==> src/rtl/pc_stage_vec_if.sv <==
// EX-stage / CSR bundle consumed by the PC stage: redirect requests, trap
// requests and the CSR values that steer the next-PC choice.
interface pc_stage_vec_if;
  logic        csr_rmie;
  logic        csr_mtvec_mode;
  logic [31:2] csr_mtvec_ex;
  logic [31:2] csr_mepc_ex;
  logic        g_exception;
  logic [3:0]  exc_cause;
  logic        ecall_condition_ex;
  logic        cmd_ecall_ex;
  logic        cmd_ebreak_ex;
  logic        cmd_mret_ex;
  logic        jmp_condition_ex;
  logic [31:2] jmp_adr_ex;

  modport master (
    output csr_rmie, csr_mtvec_mode, csr_mtvec_ex, csr_mepc_ex,
           g_exception, exc_cause, ecall_condition_ex,
           cmd_ecall_ex, cmd_ebreak_ex, cmd_mret_ex,
           jmp_condition_ex, jmp_adr_ex
  );

  modport slave (
    input  csr_rmie, csr_mtvec_mode, csr_mtvec_ex, csr_mepc_ex,
           g_exception, exc_cause, ecall_condition_ex,
           cmd_ecall_ex, cmd_ebreak_ex, cmd_mret_ex,
           jmp_condition_ex, jmp_adr_ex
  );
endinterface

==> src/rtl/pc_stage_vec.sv <==
// Program-counter stage with NIRQ edge-detected interrupt channels,
// fixed-priority arbitration and direct/vectored trap targeting.
module pc_stage_vec #(
  parameter int unsigned NIRQ       = 4,
  parameter int unsigned CAUSE_BASE = 16,
  parameter logic [31:2] RESET_PC   = 30'd0
) (
  input  logic              clk,
  input  logic              rst_n,
  input  logic              cpu_start,
  input  logic [31:2]       cpu_start_adr,
  input  logic              cpu_stat_pc,
  input  logic [NIRQ-1:0]   irq_in,
  input  logic [NIRQ-1:0]   irq_en,
  pc_stage_vec_if.slave     ex,
  output logic [31:2]       pc,
  output logic [31:2]       pc_excep,
  output logic [31:2]       pc_ebreak,
  output logic [NIRQ-1:0]   irq_pend,
  output logic              trap_take,
  output logic              trap_is_irq,
  output logic [5:0]        trap_cause,
  output logic              cmd_ecall_pc,
  output logic              cmd_ebreak_pc
);

  logic [31:2]     pc_q, pc_d;
  logic [NIRQ-1:0] irq_pend_q, irq_pend_d;
  logic [NIRQ-1:0] irq_prev_q;
  logic            adr_ld_q, adr_ld_d;
  logic            ecall_q, ecall_d;
  logic            ebreak_q, ebreak_d;

  logic [NIRQ-1:0] rise;
  logic [NIRQ-1:0] pend_en;
  logic [NIRQ-1:0] grant_oh;
  logic [5:0]      irq_cause;
  logic            grant_found;
  logic            irq_req;
  logic            take_exc, take_irq, take_ecall;
  logic [31:2]     pc_inc;
  logic [31:2]     irq_target;

  assign rise    = irq_in & ~irq_prev_q;
  assign pend_en = irq_pend_q & irq_en;
  assign irq_req = (|pend_en) & ex.csr_rmie;
  assign pc_inc  = pc_q + 30'd1;

  // Lowest enabled pending channel wins.
  always_comb begin
    grant_oh    = '0;
    irq_cause   = '0;
    grant_found = 1'b0;
    for (int unsigned i = 0; i < NIRQ; i++) begin
      if (pend_en[i] && !grant_found) begin
        grant_found = 1'b1;
        grant_oh[i] = 1'b1;
        irq_cause   = 6'(CAUSE_BASE + i);
      end
    end
  end

  assign irq_target = ex.csr_mtvec_mode ? (ex.csr_mtvec_ex + 30'(irq_cause))
                                        : ex.csr_mtvec_ex;

  // Trap classes follow the next-PC priority; a pending start load masks all.
  assign take_exc   = cpu_stat_pc & ~adr_ld_q & ex.g_exception;
  assign take_irq   = cpu_stat_pc & ~adr_ld_q & ~ex.g_exception & irq_req;
  assign take_ecall = cpu_stat_pc & ~adr_ld_q & ~ex.g_exception & ~irq_req
                    & ex.ecall_condition_ex;

  always_comb begin
    pc_d = pc_q;
    if (cpu_stat_pc) begin
      if (adr_ld_q)                   pc_d = cpu_start_adr;
      else if (ex.g_exception)        pc_d = ex.csr_mtvec_ex;
      else if (irq_req)               pc_d = irq_target;
      else if (ex.ecall_condition_ex) pc_d = ex.csr_mtvec_ex;
      else if (ex.cmd_mret_ex)        pc_d = ex.csr_mepc_ex;
      else if (ex.jmp_condition_ex)   pc_d = ex.jmp_adr_ex;
      else                            pc_d = pc_inc;
    end
  end

  // A fresh enabled edge re-arms a channel even as it is being taken.
  assign irq_pend_d = (irq_pend_q & ~({NIRQ{take_irq}} & grant_oh)) | (rise & irq_en);

  assign adr_ld_d = cpu_stat_pc ? 1'b0 : (adr_ld_q | cpu_start);
  assign ecall_d  = cpu_stat_pc ? 1'b0 : (ecall_q  | ex.cmd_ecall_ex);
  assign ebreak_d = cpu_stat_pc ? 1'b0 : (ebreak_q | ex.cmd_ebreak_ex);

  always_ff @(posedge clk or negedge rst_n) begin
    if (!rst_n) begin
      pc_q       <= RESET_PC;
      irq_pend_q <= '0;
      irq_prev_q <= '0;
      adr_ld_q   <= 1'b0;
      ecall_q    <= 1'b0;
      ebreak_q   <= 1'b0;
    end else begin
      pc_q       <= pc_d;
      irq_pend_q <= irq_pend_d;
      irq_prev_q <= irq_in;
      adr_ld_q   <= adr_ld_d;
      ecall_q    <= ecall_d;
      ebreak_q   <= ebreak_d;
    end
  end

  always_comb begin
    trap_cause = '0;
    if (take_exc)        trap_cause = {2'b00, ex.exc_cause};
    else if (take_irq)   trap_cause = irq_cause;
    else if (take_ecall) trap_cause = ebreak_q ? 6'd3 : 6'd11;
  end

  assign trap_take     = take_exc | take_irq | take_ecall;
  assign trap_is_irq   = take_irq;

  assign pc            = pc_q;
  assign pc_ebreak     = pc_q;
  assign irq_pend      = irq_pend_q;
  assign pc_excep      = ex.g_exception      ? pc_q :
                         ex.jmp_condition_ex ? ex.jmp_adr_ex : pc_inc;

  assign cmd_ecall_pc  = cpu_stat_pc & ecall_q  & ~irq_req & ex.csr_rmie;
  assign cmd_ebreak_pc = cpu_stat_pc & ebreak_q & ~irq_req & ex.csr_rmie;

endmodule

==> src/flat_wrapper.sv <==
// flat-port wrapper written by rule: the top's interface ports become plain ports
module pc_stage_vec_flat 
#(
  parameter int unsigned NIRQ       = 4,
  parameter int unsigned CAUSE_BASE = 16,
  parameter logic [31:2] RESET_PC   = 30'd0
)
  (clk, rst_n, cpu_start, cpu_start_adr, cpu_stat_pc, irq_in, irq_en, pc, pc_excep, pc_ebreak, irq_pend, trap_take, trap_is_irq, trap_cause, cmd_ecall_pc, cmd_ebreak_pc, ex_csr_rmie, ex_csr_mtvec_mode, ex_csr_mtvec_ex, ex_csr_mepc_ex, ex_g_exception, ex_exc_cause, ex_ecall_condition_ex, ex_cmd_ecall_ex, ex_cmd_ebreak_ex, ex_cmd_mret_ex, ex_jmp_condition_ex, ex_jmp_adr_ex);
  pc_stage_vec_if ex_i ();
  input  logic clk;
  input  logic rst_n;
  input  logic cpu_start;
  input  logic [31:2] cpu_start_adr;
  input  logic cpu_stat_pc;
  input  logic [NIRQ-1:0] irq_in;
  input  logic [NIRQ-1:0] irq_en;
  output logic [31:2] pc;
  output logic [31:2] pc_excep;
  output logic [31:2] pc_ebreak;
  output logic [NIRQ-1:0] irq_pend;
  output logic trap_take;
  output logic trap_is_irq;
  output logic [5:0] trap_cause;
  output logic cmd_ecall_pc;
  output logic cmd_ebreak_pc;
  input wire logic [$bits(ex_i.csr_rmie)-1:0] ex_csr_rmie;
  input wire logic [$bits(ex_i.csr_mtvec_mode)-1:0] ex_csr_mtvec_mode;
  input wire logic [$bits(ex_i.csr_mtvec_ex)-1:0] ex_csr_mtvec_ex;
  input wire logic [$bits(ex_i.csr_mepc_ex)-1:0] ex_csr_mepc_ex;
  input wire logic [$bits(ex_i.g_exception)-1:0] ex_g_exception;
  input wire logic [$bits(ex_i.exc_cause)-1:0] ex_exc_cause;
  input wire logic [$bits(ex_i.ecall_condition_ex)-1:0] ex_ecall_condition_ex;
  input wire logic [$bits(ex_i.cmd_ecall_ex)-1:0] ex_cmd_ecall_ex;
  input wire logic [$bits(ex_i.cmd_ebreak_ex)-1:0] ex_cmd_ebreak_ex;
  input wire logic [$bits(ex_i.cmd_mret_ex)-1:0] ex_cmd_mret_ex;
  input wire logic [$bits(ex_i.jmp_condition_ex)-1:0] ex_jmp_condition_ex;
  input wire logic [$bits(ex_i.jmp_adr_ex)-1:0] ex_jmp_adr_ex;
  assign ex_i.csr_rmie = ex_csr_rmie;
  assign ex_i.csr_mtvec_mode = ex_csr_mtvec_mode;
  assign ex_i.csr_mtvec_ex = ex_csr_mtvec_ex;
  assign ex_i.csr_mepc_ex = ex_csr_mepc_ex;
  assign ex_i.g_exception = ex_g_exception;
  assign ex_i.exc_cause = ex_exc_cause;
  assign ex_i.ecall_condition_ex = ex_ecall_condition_ex;
  assign ex_i.cmd_ecall_ex = ex_cmd_ecall_ex;
  assign ex_i.cmd_ebreak_ex = ex_cmd_ebreak_ex;
  assign ex_i.cmd_mret_ex = ex_cmd_mret_ex;
  assign ex_i.jmp_condition_ex = ex_jmp_condition_ex;
  assign ex_i.jmp_adr_ex = ex_jmp_adr_ex;
  pc_stage_vec #(.NIRQ(NIRQ), .CAUSE_BASE(CAUSE_BASE), .RESET_PC(RESET_PC)) u_core (.clk(clk), .rst_n(rst_n), .cpu_start(cpu_start), .cpu_start_adr(cpu_start_adr), .cpu_stat_pc(cpu_stat_pc), .irq_in(irq_in), .irq_en(irq_en), .ex(ex_i), .pc(pc), .pc_excep(pc_excep), .pc_ebreak(pc_ebreak), .irq_pend(irq_pend), .trap_take(trap_take), .trap_is_irq(trap_is_irq), .trap_cause(trap_cause), .cmd_ecall_pc(cmd_ecall_pc), .cmd_ebreak_pc(cmd_ebreak_pc));
endmodule
==> config.mk <==
export PLATFORM = asap7
export DESIGN_NAME = pc_stage_vec_flat
export DESIGN_NICKNAME = d
export VERILOG_FILES = /design/src/rtl/pc_stage_vec_if.sv /design/src/rtl/pc_stage_vec.sv /design/src/flat_wrapper.sv
export SDC_FILE = /design/constraint.sdc
export NUM_CORES = 1
export LEC_CHECK = 0
export BUFFER_PORTS_ARGS = -buffer_cell BUFx3_ASAP7_75t_R
export CAP_MARGIN = 0
export CELL_PAD_IN_SITES_DETAIL_PLACEMENT = 1
export CELL_PAD_IN_SITES_GLOBAL_PLACEMENT = 1
export CORE_UTILIZATION = 35
export CORNER = WC
export CTS_CLUSTER_SIZE = 10
export DETAILED_ROUTE_END_ITERATION = 8
export GPL_TIMING_DRIVEN = 0
export PLACE_DENSITY = 0.9
export SLEW_MARGIN = 20
export SYNTH_ARGS = -nofsm -noshare
export SYNTH_HDL_FRONTEND = slang
export SYNTH_SLANG_ARGS = --single-unit
export TNS_END_PERCENT = 50
==> constraint.sdc <==
# times in ps, capacitances in fF
create_clock -name clk -period 604 [get_ports clk]
set_input_delay 120.8 -clock clk [delete_from_list [all_inputs] [get_ports clk]]
set_output_delay 120.8 -clock clk [all_outputs]
set_load 5 [all_outputs]
======== After elaboration in Yosys (flattened, before gate mapping) ========
Index checks and enable logic that the tools add are counted.
storage, ports and cells
  bits of input ports ..................... 144
  output and inout port bits .............. 104
  word-level logic and storage cells ...... 69
  bits in registers ....................... 41
operators by class
  add/sub/neg operators ................... 2
  bitwise logic cells ..................... 29
  mux-type cells .......................... 25
  reductions and logical operators ........ 7
operator list
  kind                                            number
  two-way mux 30 bit                              8
  two-way mux 6 bit                               6
  adder 30 x 1 -> 30 bit (second input constant)  1
  adder 30 x 6 -> 30 bit                          1
  bitwise AND 4 bit                               5
  bitwise AND 1 bit                               13
  two-way mux 1 bit                               9
  NOT 4 bit                                       2
  two-way mux 5 bit                               1
  bitwise OR 1 bit                                5
  two-way mux 4 bit                               1
  bitwise OR 4 bit                                1
  OR reduction 4 bit                              1
  logical AND 1 bit                               3
  zero test 1 bit                                 3
  NOT 1 bit                                       3

======== Longest topological paths before layout ========
Gate-level depths: netlist of the first run.
  depth after elaboration ................. 16
  mapped depth ............................ 14
  depth with buffers taken out ............ 12

======== Least setup slack after synthesis of the first run ========
OpenSTA, ideal clock, no wires.
  kind .................................... register to output
  start ................................... register u_core.pc_q (netlist bit u_core.pc[4])
  end ..................................... output port pc_excep[30] (netlist bit)
  data arrival time ....................... 558.9 ps
  path buffers ............................ 1
  slack ................................... -75.7 ps
  cell stages (with the launch flop) ...... 9
  path through ............................ DFFASRHQNx1 -> OR5x1 -> OR4x1 -> BUFx3 -> OR4x1 -> OAI21x1 -> AND3x1 -> AO21x1 -> AO21x1
on the way
  word-level cells in the longest chain between the ends .. 3
RTL lines
  what                    RTL line             RTL
  start, declared         pc_stage_vec.sv:27   logic [31:2] pc_q, pc_d;
  start signal, assigned  pc_stage_vec.sv:101  pc_q <= pc_d;
  adder 30 x 1 -> 30 bit  pc_stage_vec.sv:47   assign pc_inc = pc_q + 30'd1;
  two-way mux 30 bit      pc_stage_vec.sv:124  ex.jmp_condition_ex ? ex.jmp_adr_ex : pc_inc;
  two-way mux 30 bit      pc_stage_vec.sv:123  assign pc_excep = ex.g_exception ? pc_q :
  end, declared           flat_wrapper.sv:18   output logic [31:2] pc_excep;
Every way passes these cells.

======== Worst setup path after layout of the first run ========
  start ................................... register u_core.pc_q (netlist bit u_core.pc[3])
  end ..................................... output port pc_excep[28] (netlist bit)
The elaborated chain is that of the path after synthesis.

==> results of run 1 <==
power by group through the flow:
stage	combinational (mW)	sequential (mW)	clock, mW
6_report	0.244	0.0705	0.0405
3_5_place_dp	0.223	0.0740	0
5_1_grt	0.251	0.0709	0.0419
3_3_place_gp	0.221	0.0737	0
4_1_cts	0.240	0.0700	0.0403
2_1_floorplan	0.149	0.0722	0
path summary, 6_finish.rpt:
kind                                           from  slack (ps)                              to
setup / recovery           u_core.pc[3]$_DFFE_PN0P_        -140                    pc_excep[28]
setup reg to reg           u_core.pc[3]$_DFFE_PN0P_         -50       u_core.pc[21]$_DFFE_PN0P_
min in group asynchronous                     rst_n          54       u_core.pc[18]$_DFFE_PN0P_
hold reg to reg            u_core.ecall_q$_DFF_PN0_         107        u_core.ecall_q$_DFF_PN0_
hold / removal                            irq_in[0]          29  u_core.irq_prev_q[0]$_DFF_PN0_
max in group asynchronous                     rst_n         485    u_core.irq_pend[1]$_DFF_PN0_
synthesized netlist by cell type (18+ instances only):
library cell	n	area share, %
BUFx2	99	8.4
OAI21x1	24	3.3
AO221x1	33	5.6
INVx1	74	3.8
OA21x2	70	8.3
AND3x1	43	4.4
OA211x2	46	6.2
AND4x1	18	2.1
AND2x2	46	4.7
DFFASRHQNx1	41	18
OR3x1	27	2.7
NAND2x1	43	4.4
AO21x1	75	7.6
state kept, by name (all words and copies together), names as in the netlist:
name	cells
u_core.irq_pend	4
u_core.ebreak_q	1
u_core.pc	30
u_core.irq_prev_q	4
u_core.ecall_q	1
u_core.adr_ld_q	1
critical path, cell delays in order, from the launching register on:
cell and delay, ps:
DFFASRHQNx1 101, OR5x1 85, OR4x1 77, BUFx6f 39, OR4x1 76, OAI21x1 23
AND3x1 44, AO21x1 28, AO21x2 33, BUFx6f 28
repair_timing:
| item | CTS | global route |
|---|---|---|
| setup endpoints to repair | 53 | 48 |
| hold endpoints to repair | 0 | 0 |
| pin swaps | 22 | 31 |
| resized for setup | 80 | 17 |
| setup buffers | 44 | 16 |
metrics by stage:
step | utilization, % | area, um^2 | setup TNS [ps] | cells | worst slack [ps]
2_1_floorplan | - | 88.2 | -332 | 820 | -49.6
3_3_place_gp | 46.9 | 113 | -1960 | 1176 | -110
3_5_place_dp | 46.9 | 113 | -2160 | 1176 | -115
4_1_cts | 49.5 | 119 | -2753 | 1225 | -133
5_1_grt | 50.1 | 120 | -3155 | 1238 | -153
6_report | 50.1 | 120 | -2759 | 1238 | -140
logic make-up (layout without fill, tap and decap cells):
group | after synthesis | after routing | share of synthesized area, %
AOI/OAI and AO/OA | 304 | 304 | 40.2
other | 2 | 42 | 0.102
adders and majority gates | 1 | 1 | 0.237
DFF | 41 | 41 | 18.1
and+or+nand+nor | 238 | 238 | 25.4
xor gates and xnor gates | 19 | 19 | 3.59
buffers and inverters | 175 | 479 | 12.4
metal layers:
metal | share of wire, % | wire length, um | vias up
M7 | 0 | 0 | -
M6 | 0 | 0 | 0
M5 | 5.9 | 221 | 0
M4 | 15 | 558 | 203
M3 | 47 | 1770 | 1033
M2 | 32 | 1190 | 5241
M1 | - | - | 3452
cell type report:
| class | instances | area (um^2) | area share [%] |
|---|---|---|---|
| multi-input combinational | 562 | 60.2 | 50.0 |
| clock inverter | 1 | 0.0729 | 0.0606 |
| inverter | 74 | 3.32 | 2.76 |
| tie | 42 | 1.84 | 1.53 |
| tap | 114 | 3.32 | 2.76 |
| sequential | 41 | 15.5 | 12.9 |
| clock buffer | 7 | 0.758 | 0.630 |
| timing repair buffer | 302 | 27.5 | 22.9 |
| buffer | 95 | 7.73 | 6.43 |
==> impl_metrics.ini, run 1 <==
[timing]
clock_skew_ps = 7.14
worst_slew_margin_rel_pct = 31.7
hold_violations = 0
worst_slack_ps = -140
rsz0062_at_grt = yes
whs_ps = 29.2
fin_crit_ps = 744
worstMarginPinSlew_ps = 219
timing.final.crit_share_pct = 123
setup_viol = 38
slew_violations = 0
fmax_ghz = 1.34

[floorplanning]
die_x_um = 17.7
design.die.area_um2 = 312
chipHeight_um = 17.7
core_area_um2 = 240
pin_count = 248
rows = 57
initial_utilization_pct = 35.8

[global_routing]
use_m2_pct = 29.8
grt_pass1_vias = 9017
grt.busiest_layer = M2
overflow = 0
grtUsagem3_pct = 27.6
grt_util_all_layers_pct = 13.7
gr-usage-m4_pct = 4.49
grt_max_degree = 42
grt_pass1_wl_um = 5350

[pwr]
p_sw_mw = 0.159
p_seq_share_pct = 19.8
vdd_drop_max_uv = 1160
fin_total_pwr_mw = 0.355
internal_power_mw = 0.195
clkPwrFrac_pct = 11.4
p_comb_share_pct = 68.8
power.density_nw_per_um2 = 2950
sw_frac_of_total_pct = 44.6
p_leak_nw = 1410

[detailed_routing]
drt-total-wl_um = 3740
ant_nets = 0
drt-initial-drc-count = 285
wl_per_cell_um = 3.02
viasPerCell = 8.02
route.detailed.drc = 0
first_pass_iters = 4
vias = 9929

[clock_tree]
cts_tree = done
htreeDepth = 2
clkLatencyLatePin_ps = 87
hold_buffers = 0
clk_pin_slew_ps = 42
cts_buffer_depth = 2
cts.sinks = 41
cts-root-buf = BUFx4
cts_buffers = 5

[worst_setup_path]
r2r_cells = 11
startpoint_type = register
required_ps = 483
timing.critical_path.arrival_ps = 623
cp_max_fo = 5
crit_type = reg -> out
crit_path_end_kind = output port

[min_path]
hold_path_depth = 1
worstHoldPathType = in -> reg

[run]
cap_violations = 0

[yosys]
netlist_area_um2 = 86.0
syn_inst = 780
async_flop_share_pct = 100
synth_cell_type_count = 38
ys.flop_type = DFFASRHQNx1
ys_seq_elements = 41
ys_warn_count = 1
seq_area_frac_synth_pct = 18.1
synth_area_per_cell_um2 = 0.110

[cells_and_area]
diodes = 0
layout-drive-gt1-share_pct = 56.4
final_common_cell = BUFx3
fillers = 1792
syn_to_final_growth_pct = 39.8
nNetsFinal = 1268
layout_common_cells = 235 x BUFx3, 126 x BUFx2, 71 x AO21x1

[placed_design]
gp_congestion = 0.650
portBuffers = 242
hpwl_um = 2990

[run_status]
violations = negative setup slack
status = finished with violations
Power figures use the tool's default switching activity.
==> run 2: changes to the inputs <==
PLACE_DENSITY = 0.8   (was 0.9)
==> run 2 against run 1 <==
  * Worst hold slack got worse by 1.7 ps
  * Routed wire length increased by 1.1%
  * Fmax grew 0.56%
  * Non-clock buffer count up 1
  * The flow still finishes with violations (negative setup slack)
  * Highest routed layer is now M6
  * Sequential cell count did not move
  * Design area about the same
  * Worst setup slack better by 4.1 ps
  * Sequential share of layout area about the same
  * Total power up 1.5%
  * Clock skew shrank 0.66 ps
==> impl_metrics.ini, run 2 (synthesis gave the netlist of run 1 again) <==
[run_status]
status = finished with violations
violations = negative setup slack

[worst_setup_path]
critPathBufInv = 2
timing.critical_path.arrival_ps = 619
timing.critical_path.to = pc_excep[28]
required_ps = 483
crit_type = reg -> out
r2r_cells = 11
rr_endpoint = u_core.pc[21]$_DFFE_PN0P_
r2r_start = u_core.pc[5]$_DFFE_PN0P_
path_delay_family = simple AND/OR/NAND/NOR gates
cp.depth = 9
crit_chain = OR5x1, OR4x1, BUFx6f, OR4x1, OAI21x1, AND3x1, AO21x1, AO21x2, BUFx6f
r2r_slack_ps = -36
cp-startpoint = u_core.pc[5]$_DFFE_PN0P_
cpMaxStageDelayCell = DFFASRHQNx1
crit_path_max_incr_delay_ps = 103
crit_path_end_kind = output port
cp_max_fo = 5
startpoint_type = register

[global_routing]
grt_max_degree = 42
grt_pass1_wl_um = 5400
overflow = 0
grt_pass1_vias = 8970
grt_util_all_layers_pct = 14.0

[timing]
slew_violations = 0
fmax_ghz = 1.35
clock_skew_ps = 6.48
tns_ps = -2583
worst_slack_ps = -136
timing.final.crit_share_pct = 122
worstMarginPinSlew_ps = 217
worst_slew_margin_rel_pct = 32.2
hold_violations = 0
fin_crit_ps = 740
setup_viol = 37
rsz0062_at_grt = yes

[cells_and_area]
stdcell_count = 1239
fin_util_pct = 50.1
diodes = 0
layout_common_cells = 232 x BUFx3, 131 x BUFx2, 71 x AO21x1
syn_to_final_growth_pct = 39.8
largest_register_ffs = 30
nNetsFinal = 1269
layout-drive-gt1-share_pct = 56.3
final_common_cell = BUFx3

[floorplanning]
pin_count = 248
core_area_um2 = 240
initial_utilization_pct = 35.8
design.die.area_um2 = 312
chipHeight_um = 17.7
rows = 57
die_x_um = 17.7

[run]
cap_violations = 0

[min_path]
min_from = irq_in[3]
worstHoldPathType = in -> reg

[pwr]
internal_power_mw = 0.200
power.density_nw_per_um2 = 3000
clkPwrFrac_pct = 13.0
p_sw_mw = 0.160
p_leak_nw = 1410
p_seq_share_pct = 19.6
vdd_drop_max_uv = 1130
sw_frac_of_total_pct = 44.2
fin_total_pwr_mw = 0.361
p_comb_share_pct = 67.4

[placed_design]
portBuffers = 242
hpwl_um = 3000
gp_congestion = 0.618
place_inst = 1176

[clock_tree]
clkLatencyLatePin_ps = 88
hold_buffers = 0
cts_buffer_depth = 2
clk_pin_slew_ps = 40
htreeDepth = 2
cts.sinks = 41
cts-root-buf = BUFx4
cts_tree = done
cts_buffers = 5

[detailed_routing]
viasPerCell = 7.88
route.detailed.drc = 0
vias = 9763
first_pass_iters = 4
ant_nets = 0
wl_per_cell_um = 3.05
m3_length_um = 1770
wl_m2_um = 1280
drt-total-wl_um = 3780
highest_layer = M6
wl_m4_um = 522
drt-initial-drc-count = 200
==> run 2: repair_timing <==
item                       in CTS  in global routing
gates resized for setup        72                 15
setup endpoints to repair      50                 47
pin swaps                      28                 20
setup buffers                  51                 12
==> run 2: routing by layer <==
metal | track usage (%) | up-vias
M1 | - | 3453
M2 | 30.1 | 5214
M3 | 28.1 | 912
M4 | 4.98 | 180
M5 | 4.79 | 4
M6 | 0 | 0
M7 | 0 | -
==> run 2: per-stage QoR <==
step / area, um^2 / setup WS (ps) / hold slack [ps]
after floorplan: 88.2 / -49.6 / 92.6
after global placement: 113 / -111 / 105
after detailed placement: 113 / -110 / 106
after CTS: 119 / -130 / 26.6
after global routing: 120 / -148 / 23.5
final: 120 / -136 / 27.5
==> run 2: layout make-up <==
cell class / instances / area, um^2
fillers: 1870 / 120
multi-input cells: 562 / 60.2
repair buffers: 305 / 27.7
flip-flops and latches: 41 / 15.5
plain buffers: 93 / 7.36
well taps: 114 / 3.32
inverters: 74 / 3.30
tie cells: 42 / 1.84
clock buffers: 7 / 0.919
clock inverters: 1 / 0.0875
==> run 2: power by group through the flow <==
| stage | Combinational [mW] | Clock (mW) | Sequential [mW] |
|---|---|---|---|
| 6_report | 0.243 | 0.0469 | 0.0706 |
| 5_1_grt | 0.251 | 0.0490 | 0.0710 |
| 4_1_cts | 0.240 | 0.0472 | 0.0702 |
| 3_5_place_dp | 0.223 | 0 | 0.0743 |
| 3_3_place_gp | 0.222 | 0 | 0.0741 |
| 2_1_floorplan | 0.149 | 0 | 0.0722 |
==> run 2: how the worst min path moves through the flow <==
| stage | cells past startpoint | slack [ps] | end |
|---|---|---|---|
| floorplan | 0 | 93 | u_core.adr_ld_q$_DFF_PN0_ |
| finish | 1 | 27 | u_core.irq_prev_q[3]$_DFF_PN0_ |
| detailed placement | 2 | 106 | u_core.ecall_q$_DFF_PN0_ |
| global placement | 2 | 105 | u_core.ecall_q$_DFF_PN0_ |
| global route | 1 | 23 | u_core.irq_prev_q[3]$_DFF_PN0_ |
| CTS | 1 | 27 | u_core.irq_prev_q[0]$_DFF_PN0_ |
